==> src/rtl/coin_detect.sv <==
// Coin slot front end for the vending controller.
// Two active-low, bouncy slot sensors are synchronised and debounced.
// Each accepted coin produces a single one-cycle pulse. A 1-yuan event that
// coincides with a 0.5-yuan event goes out first. The half event waits in a
// pending register and coin_busy is high while it waits.
// Optional feature: define COIN_DETECT_CNT_EN to add cnt_clr and coin_total.
// coin_total is a saturating count of accepted value in 0.5-yuan units.
module coin_detect #(
    parameter logic [19:0] CNT_MAX = 20'd999_999
) (
    input  logic       clk,
    input  logic       rst_n,
    input  logic       coin_half_n,
    input  logic       coin_one_n,
`ifdef COIN_DETECT_CNT_EN
    input  logic       cnt_clr,
    output logic [7:0] coin_total,
`endif
    output logic       pi_money_half,
    output logic       pi_money_one,
    output logic       coin_busy
);

    localparam int CW = $clog2(int'(CNT_MAX) + 1);
    localparam logic [CW-1:0] CNT_TOP = CNT_MAX[CW-1:0];
    localparam logic [CW-1:0] CNT_PRE = CW'(CNT_MAX - 20'd1);

    // Channel 0 is the 0.5-yuan slot and channel 1 is the 1-yuan slot.
    logic [1:0] raw_n;
    logic [1:0] press_flag;

    assign raw_n = {coin_one_n, coin_half_n};

    genvar gi;
    generate
        for (gi = 0; gi < 2; gi++) begin : g_chan
            logic          sync1_q, sync1_d;
            logic          sync2_q, sync2_d;
            logic [CW-1:0] cnt_q, cnt_d;

            // The synchroniser shifts in the raw level.
            // The counter runs while the synchronised level is low and holds at CNT_MAX.
            always_comb begin
                sync1_d = raw_n[gi];
                sync2_d = sync1_q;
                cnt_d   = cnt_q;
                if (sync2_q) begin
                    cnt_d = '0;
                end else if (cnt_q != CNT_TOP) begin
                    cnt_d = cnt_q + CW'(1);
                end
            end

            // Registers for the synchroniser and the debounce counter. Idle state is "released".
            always_ff @(posedge clk or negedge rst_n) begin
                if (!rst_n) begin
                    sync1_q <= 1'b1;
                    sync2_q <= 1'b1;
                    cnt_q   <= '0;
                end else begin
                    sync1_q <= sync1_d;
                    sync2_q <= sync2_d;
                    cnt_q   <= cnt_d;
                end
            end

            // The counter passes CNT_MAX-1 only once per press, so this flag is a single cycle.
            assign press_flag[gi] = (cnt_q == CNT_PRE) && !sync2_q;
        end
    endgenerate

    logic half_q, half_d;
    logic one_q, one_d;
    logic pending_q, pending_d;
    logic busy_q, busy_d;
    logic half_src;

    // Arbitration: the 1-yuan event always wins. A half event that cannot go out is parked.
    always_comb begin
        half_src  = press_flag[0] || pending_q;
        one_d     = press_flag[1];
        half_d    = 1'b0;
        pending_d = 1'b0;
        if (press_flag[1]) begin
            pending_d = half_src;
        end else begin
            half_d = half_src;
        end
        busy_d = pending_d;
    end

    // Output and pending registers. No combinational path reaches the ports.
    always_ff @(posedge clk or negedge rst_n) begin
        if (!rst_n) begin
            half_q    <= 1'b0;
            one_q     <= 1'b0;
            pending_q <= 1'b0;
            busy_q    <= 1'b0;
        end else begin
            half_q    <= half_d;
            one_q     <= one_d;
            pending_q <= pending_d;
            busy_q    <= busy_d;
        end
    end

    assign pi_money_half = half_q;
    assign pi_money_one  = one_q;
    assign coin_busy     = busy_q;

`ifdef COIN_DETECT_CNT_EN
    logic [7:0] total_q, total_d;
    logic [8:0] total_sum;

    // Accumulate the emitted pulses: +1 for half, +2 for one.
    // The total saturates at 255. A clear wins over an increment in the same cycle.
    always_comb begin
        total_sum = {1'b0, total_q} + {7'b0, one_q, half_q};
        total_d   = total_sum[8] ? 8'hFF : total_sum[7:0];
        if (cnt_clr) begin
            total_d = 8'd0;
        end
    end

    // Running total register.
    always_ff @(posedge clk or negedge rst_n) begin
        if (!rst_n) begin
            total_q <= 8'd0;
        end else begin
            total_q <= total_d;
        end
    end

    assign coin_total = total_q;
`endif

endmodule

==> config.mk <==
export PLATFORM = ihp-sg13g2
export DESIGN_NAME = coin_detect
export DESIGN_NICKNAME = d
export VERILOG_FILES = /design/src/rtl/coin_detect.sv
export SDC_FILE = /design/constraint.sdc
export NUM_CORES = 1
export LEC_CHECK = 0
export BUFFER_PORTS_ARGS = -buffer_cell sg13g2_buf_2
export CORE_ASPECT_RATIO = 1.1
export CORE_MARGIN = 20
export CORE_UTILIZATION = 35
export CTS_BUF_LIST = sg13g2_buf_8
export CTS_CLUSTER_SIZE = 7
export DETAILED_ROUTE_END_ITERATION = 10
export GPL_ROUTABILITY_DRIVEN = 0
export GPL_TIMING_DRIVEN = 0
export SETUP_SLACK_MARGIN = 0.02
export SLEW_MARGIN = 20
export SYNTH_ARGS = -nofsm -noshare
export SYNTH_HDL_FRONTEND = slang
export SYNTH_SLANG_ARGS = --single-unit
export TNS_END_PERCENT = 1
==> constraint.sdc <==
create_clock -name clk -period 3.1 [get_ports clk]
set_input_delay 0.31 -clock clk [delete_from_list [all_inputs] [get_ports clk]]
set_output_delay 0.31 -clock clk [all_outputs]
set_load 0.02 [all_outputs]
==> out/results.ini, run 1 <==
[timing]
maxSlewViolCount = 0
relSlewSlack = 0.865
drv_fanout = 0
setup_ws_ps = 1690
setup_viol = 0
worst_slew_pin_slew_ps = 338
min_period_over_period = 0.456
fin_hold_ws_ps = 193
finClkSkew_ps = 2.64
max_clock_freq_mhz = 707
finalCriticalPeriod_ps = 1410
rsz0062_at_grt = no
fin_setup_tns_ps = 0
hold_viol = 0

[setup_path]
crit_required_ps = 3150
worstPathArrival_ps = 1460
start_kind = flop
cp_max_fo = 8
path_class = flop to flop
worstSetupStartpoint = g_chan[0].cnt_q[0]
reg2reg_from = g_chan[0].cnt_q[0]
end_kind = flop

[clock_network]
cts_tree = built
cts_setup_buffers = 0
clk_latency_ps = 170
cts.sinks = 47
cts.clk_slew.worst_paths_ps = 30
cts_buffers = 9
ctsHtreeMaxLevel = 3
ctsResizeCount = 0
clockRootBuffer = buf_8
hold_buffers = 0
clk_path_buf_depth = 2

[die]
die_h_um = 154
rows = 29
dieWidth_um = 144
num_tap_cells = 0
dieArea_um2 = 22200
core_um2 = 11300
ioPinCount = 7
initial_core_util = 0.366

[power]
p_sw_mw = 0.169
finalPower_mw = 1.22
clkPwrFrac = 0.296
power.leakage_nw = 445
worst_ir_drop_vdd_uv = 1890
seqPwrFrac = 0.683
p_comb_frac = 0.021
switching_share = 0.138
p_int_mw = 1.05
p_per_area_nw_per_um2 = 270

[hold_path]
hold_path_class = flop to flop
hold_path.startpoint = g_chan[1].sync1_q

[global_routing]
grtUsageTotal = 0.0400
antenna_found_initial = 0
gr-total-overflow = 0
grt_pass1_wl_mm = 10.1
grt_pass1_vias = 1718
grt_start_max_net_pins = 9

[detailed_routing]
drc = 0
viasPerCell = 6.19
wirelength_mm = 5.79
antenna_left = 0
vias = 1633
wl_per_cell_um = 21.9
dr.pass1.iters = 4
drt_iter0_markers = 88

[placement]
dp_hpwl_mm = 4.35
dp_worst_setup_slack_ps = 1680
port_buffers = 6
placed_area_um2 = 4300
dp.cells = 254

[synth]
syn_inst = 234
yosysWarnings = 1
avgSynthCellArea_um2 = 17.7
synth_simple_gate_area_frac = 0.270
synth_comb_area_leader = simple AND/OR/NAND/NOR gates
synth-xor-area-share = 0.0840
synth_area_um2 = 4150
synth_nets = 238
synth.distinct_cells = 31
muxShareOfSynthArea = 0.00875
synth-seq-cells = 47
synth-compound-area-share = 0.0490
yosysSeqAreaShare = 0.555

[layout]
nets = 269
area_growth_pct = 9.02
final_cell_count_no_fill = 264
n_antenna_cell = 0
fill_cells = 682
layout-drive-gt1-share = 0.0871
final_cell_area_um2 = 4520
final_core_util = 0.400

[status]
run_status = completed

[flow_run]
max_cap_viol_count = 0

## Yosys cell counts
cell,n,area share
o21ai_1,8,0.018
nor3_1,11,0.024
and3_1,4,0.012
or3_2,1,0.0035
buf_2,1,0.0022
buf_4,1,0.0035
or3_1,4,0.012
mux2_1,2,0.0088
nand4_1,8,0.021
xnor2_1,17,0.060
and4_1,5,0.018
nor4_2,2,0.011
nor3_2,1,0.0039
nand3_1,14,0.031
a21o_1,1,0.0031
buf_8,1,0.0057
nand2_1,14,0.025
xor2_1,7,0.025
nor4_1,3,0.0079
nor2b_1,2,0.0044
dfrbpq_1,47,0.56
nand2b_1,5,0.011
buf_1,2,0.0035
and2_1,3,0.0066
nand3b_1,1,0.0031
or4_1,1,0.0035
nor2_2,1,0.0026
a21oi_1,13,0.028
inv_1,14,0.018
nor2_1,39,0.068
or2_1,1,0.0022
## sequential cells by signal (all words and copies together), names as in the netlist
signal          flops
pi_money_one        1
g_chan.sync1_q      2
g_chan.cnt_q       40
pending_q           1
g_chan.sync2_q      2
pi_money_half       1
## kinds of logic after synthesis
group	count (synthesis)
buf+inv	19
compound gates	22
xor+xnor	24
simple gates	120
flops	47
mux	2
## worst max-delay path, stage by stage (launching register included)
cell      delay [ps]
dfrbpq_1         180
buf_8             70
buf_1            140
nand4_1          280
nor3_1           290
nand3_1          150
xor2_1           120
nor2_1            60
## final timing paths
check	endpoint	slack (ps)	cells past startpoint
max in group asynchronous	g_chan[1].cnt_q[4]	2170	4
max	g_chan[0].cnt_q[10]	1690	7
max reg2reg	g_chan[0].cnt_q[10]	1690	7
min in group asynchronous	g_chan[0].cnt_q[18]	540	3
min reg2reg	g_chan[1].sync2_q	190	0
min	g_chan[1].sync2_q	190	0
## layout by cell type, fill, tap and decap left out
| master | instances |
|---|---|
| and3_1 | 4 |
| nand2b_1 | 5 |
| xor2_1 | 7 |
| nor4_1 | 3 |
| nor2_1 | 39 |
| a21oi_1 | 13 |
| dfrbpq_1 | 47 |
| or3_1 | 4 |
| inv_1 | 15 |
| and4_1 | 5 |
| mux2_1 | 2 |
| or2_1 | 1 |
| and2_1 | 3 |
| buf_2 | 7 |
| nand2_1 | 14 |
| a21o_1 | 1 |
| nor4_2 | 2 |
| buf_4 | 1 |
| nor3_2 | 1 |
| nand3b_1 | 1 |
| or3_2 | 1 |
| nand3_1 | 14 |
| o21ai_1 | 8 |
| nor2_2 | 1 |
| xnor2_1 | 17 |
| nor2b_1 | 2 |
| nand4_1 | 8 |
| or4_1 | 1 |
| buf_1 | 16 |
| nor3_1 | 11 |
| buf_8 | 10 |
## power groups by stage
stage	sequential [mW]	combinational (mW)	clock, mW
after detailed placement	0.840	0.0263	0
after global placement	0.840	0.0217	0
final	0.833	0.0253	0.361
after floorplan	0.839	0.0103	0
after global routing	0.833	0.0293	0.391
after CTS	0.833	0.0261	0.370
## layer usage
layer	wire length, µm	vias to the layer above	share of wire	track usage
Metal1	-	898	-	-
Metal2	3200	726	0.55	0.0965
Metal3	2560	9	0.44	0.0662
Metal4	38	0	0.0066	0
Metal5	0	-	0	0
## area by class of cell
class / count / area [µm²] / area share
Inverter: 14 / 76.2 / 0.0169
Clock inverter: 1 / 5.44 / 0.00120
Buffer: 5 / 61.7 / 0.0136
Clock buffer: 9 / 212 / 0.0470
Sequential cell: 47 / 2300 / 0.509
Multi-Input combinational cell: 168 / 1710 / 0.377
Timing Repair Buffer: 20 / 156 / 0.0345
Note: power is estimated with default switching activity, not from simulation.
==> run 2, diff against run 1 <==
Clock period 3.1 ns to 1.4 ns, I/O delays scaled along.
==> run 2 against run 1 <==
Fmax increased by 6.5%. Via count increased by 0.86%. Die area unchanged. Critical path type unchanged. Critical endpoint is now g_chan[0].cnt_q[15].
==> out/results.ini, run 2 (synthesis gave the netlist of run 1 again) <==
[timing]
rsz0062_at_grt = yes
min_period_over_period = 0.948
drv_fanout = 0
max_clock_freq_mhz = 753
hold_viol = 0
maxSlewViolCount = 0
finClkSkew_ps = 2.64
finalCriticalPeriod_ps = 1330
worst_slew_pin_slew_ps = 339
setup_viol = 0
relSlewSlack = 0.865

[setup_path]
worstPathArrival_ps = 1380
end_kind = flop
rr_worst_depth = 7
cp_max_fo = 8
start_kind = flop
path_class = flop to flop
crit_required_ps = 1460

[clock_network]
ctsHtreeMaxLevel = 3
cts_tree = built
cts_buffers = 9
clockRootBuffer = buf_8
hold_buffers = 0
clk_path_buf_depth = 2
cts.clk_slew.worst_paths_ps = 30
cts.sinks = 47
clk_latency_ps = 170

[global_routing]
grt_pass1_vias = 1724
gr-total-overflow = 0
grt_start_max_net_pins = 9
grtUsageTotal = 0.0401
antenna_found_initial = 0
grt_pass1_wl_mm = 10.1

[power]
power.leakage_nw = 444
p_sw_mw = 0.375
clkPwrFrac = 0.296
switching_share = 0.139
p_int_mw = 2.32
worst_ir_drop_vdd_uv = 4190
p_per_area_nw_per_um2 = 594
p_comb_frac = 0.021
seqPwrFrac = 0.683
finalPower_mw = 2.70

[detailed_routing]
wl_per_cell_um = 22.0
drt_iter0_markers = 82
vias = 1647
drt-metal2-wl_mm = 3.22
antenna_left = 0
wirelength_mm = 5.86
dr.pass1.iters = 4
wl_metal4_um = 46
metal3WireLength_mm = 2.59
viasPerCell = 6.19
drc = 0

[flow_run]
max_cap_viol_count = 0

[placement]
port_buffers = 6
placed_area_um2 = 4300
dp_hpwl_mm = 4.35

[layout]
mostFrequentLayoutCell = dfrbpq_1
layout-drive-gt1-share = 0.0977
multi_input_area_um2 = 1710
final_cell_area_um2 = 4550
fill_cells = 683
mostFrequentLayoutCells = dfrbpq_1, nor2_1, xnor2_1
area_growth_pct = 9.63
n_antenna_cell = 0
largest_reg_flops = 40
reg.largest.list = g_chan.cnt_q: 40 flops, g_chan.sync1_q: 2 flops, g_chan.sync2_q: 2 flops
seq_area_um2 = 2300
nets = 271
regMostFlops = g_chan.cnt_q

[die]
num_tap_cells = 0
ioPinCount = 7
die_h_um = 154
initial_core_util = 0.366
dieArea_um2 = 22200
core_um2 = 11300
rows = 29
dieWidth_um = 144

[status]
run_status = completed

[hold_path]
worstHoldPathCells = 2
hold_path_class = primary input to flop

==> run 2: cell count changes in the layout (fill, tap and decap cells not counted), sizes merged <==
| cell | change |
|---|---|
| buf | +2 |
==> run 2: path summary, 6_finish.rpt <==
| path | startpoint | to | slack [ps] |
|---|---|---|---|
| min in group asynchronous | rst_n | g_chan[0].cnt_q[18] | 370 |
| worst max register to register | g_chan[0].cnt_q[0] | g_chan[0].cnt_q[15] | 70 |
| worst max-delay path | g_chan[0].cnt_q[0] | g_chan[0].cnt_q[15] | 70 |
| max in group asynchronous | rst_n | g_chan[1].cnt_q[4] | 640 |
| worst min-delay path | coin_half_n | g_chan[0].sync1_q | 70 |
| worst min register to register | g_chan[1].sync1_q | g_chan[1].sync2_q | 190 |
==> run 2: worst max-delay path: stages (launching register included) <==
cell	delay, ps
dfrbpq_1	180
buf_8	80
buf_2	100
and4_1	190
nand4_1	200
or3_1	180
a21oi_1	90
mux2_1	180
==> run 2: area by class of cell <==
type                            count  area share
Buffer                              5      0.0136
Clock buffer                        9      0.0467
Clock inverter                      1     0.00120
Inverter                           14      0.0168
Multi-Input combinational cell    168       0.375
Sequential cell                    47       0.507
Timing Repair Buffer               22      0.0399
==> run 2: metrics by stage <==
step / instances / hold slack, ps / utilization / setup TNS [ps] / setup slack, ps
2_1_floorplan: 234 / 184 / - / 0 / 246
3_3_place_gp: 240 / 185 / 0.371 / 0 / 47.8
3_5_place_dp: 254 / 185 / 0.380 / -16.7 / -15.6
4_1_cts: 265 / 64.9 / 0.400 / 0 / 55.2
5_1_grt: 266 / 63.5 / 0.402 / -37.4 / -32.9
6_report: 266 / 71.7 / 0.402 / 0 / 72.4
==> run 2: power groups by stage <==
stage          Sequential, mW  Clock [mW]  Combinational [mW]
2_1_floorplan            1.86           0              0.0228
3_3_place_gp             1.86           0              0.0481
3_5_place_dp             1.86           0              0.0582
4_1_cts                  1.84       0.818              0.0582
5_1_grt                  1.84       0.866              0.0653
6_report                 1.84       0.800              0.0569
==> run 2: timing repair <==
item / in CTS / in global routing
setup buffers: 1 / 1
setup endpoints to repair: 3 / 13
gates cloned: 0 / 0
pin swaps: 1 / 2
gates resized for setup: 1 / 1
==> run 2: layer usage <==
metal / part of all wire / GRT usage
Metal2: 0.55 / 0.0967
Metal3: 0.44 / 0.0665
Metal4: 0.0078 / 0
Metal5: 0 / 0
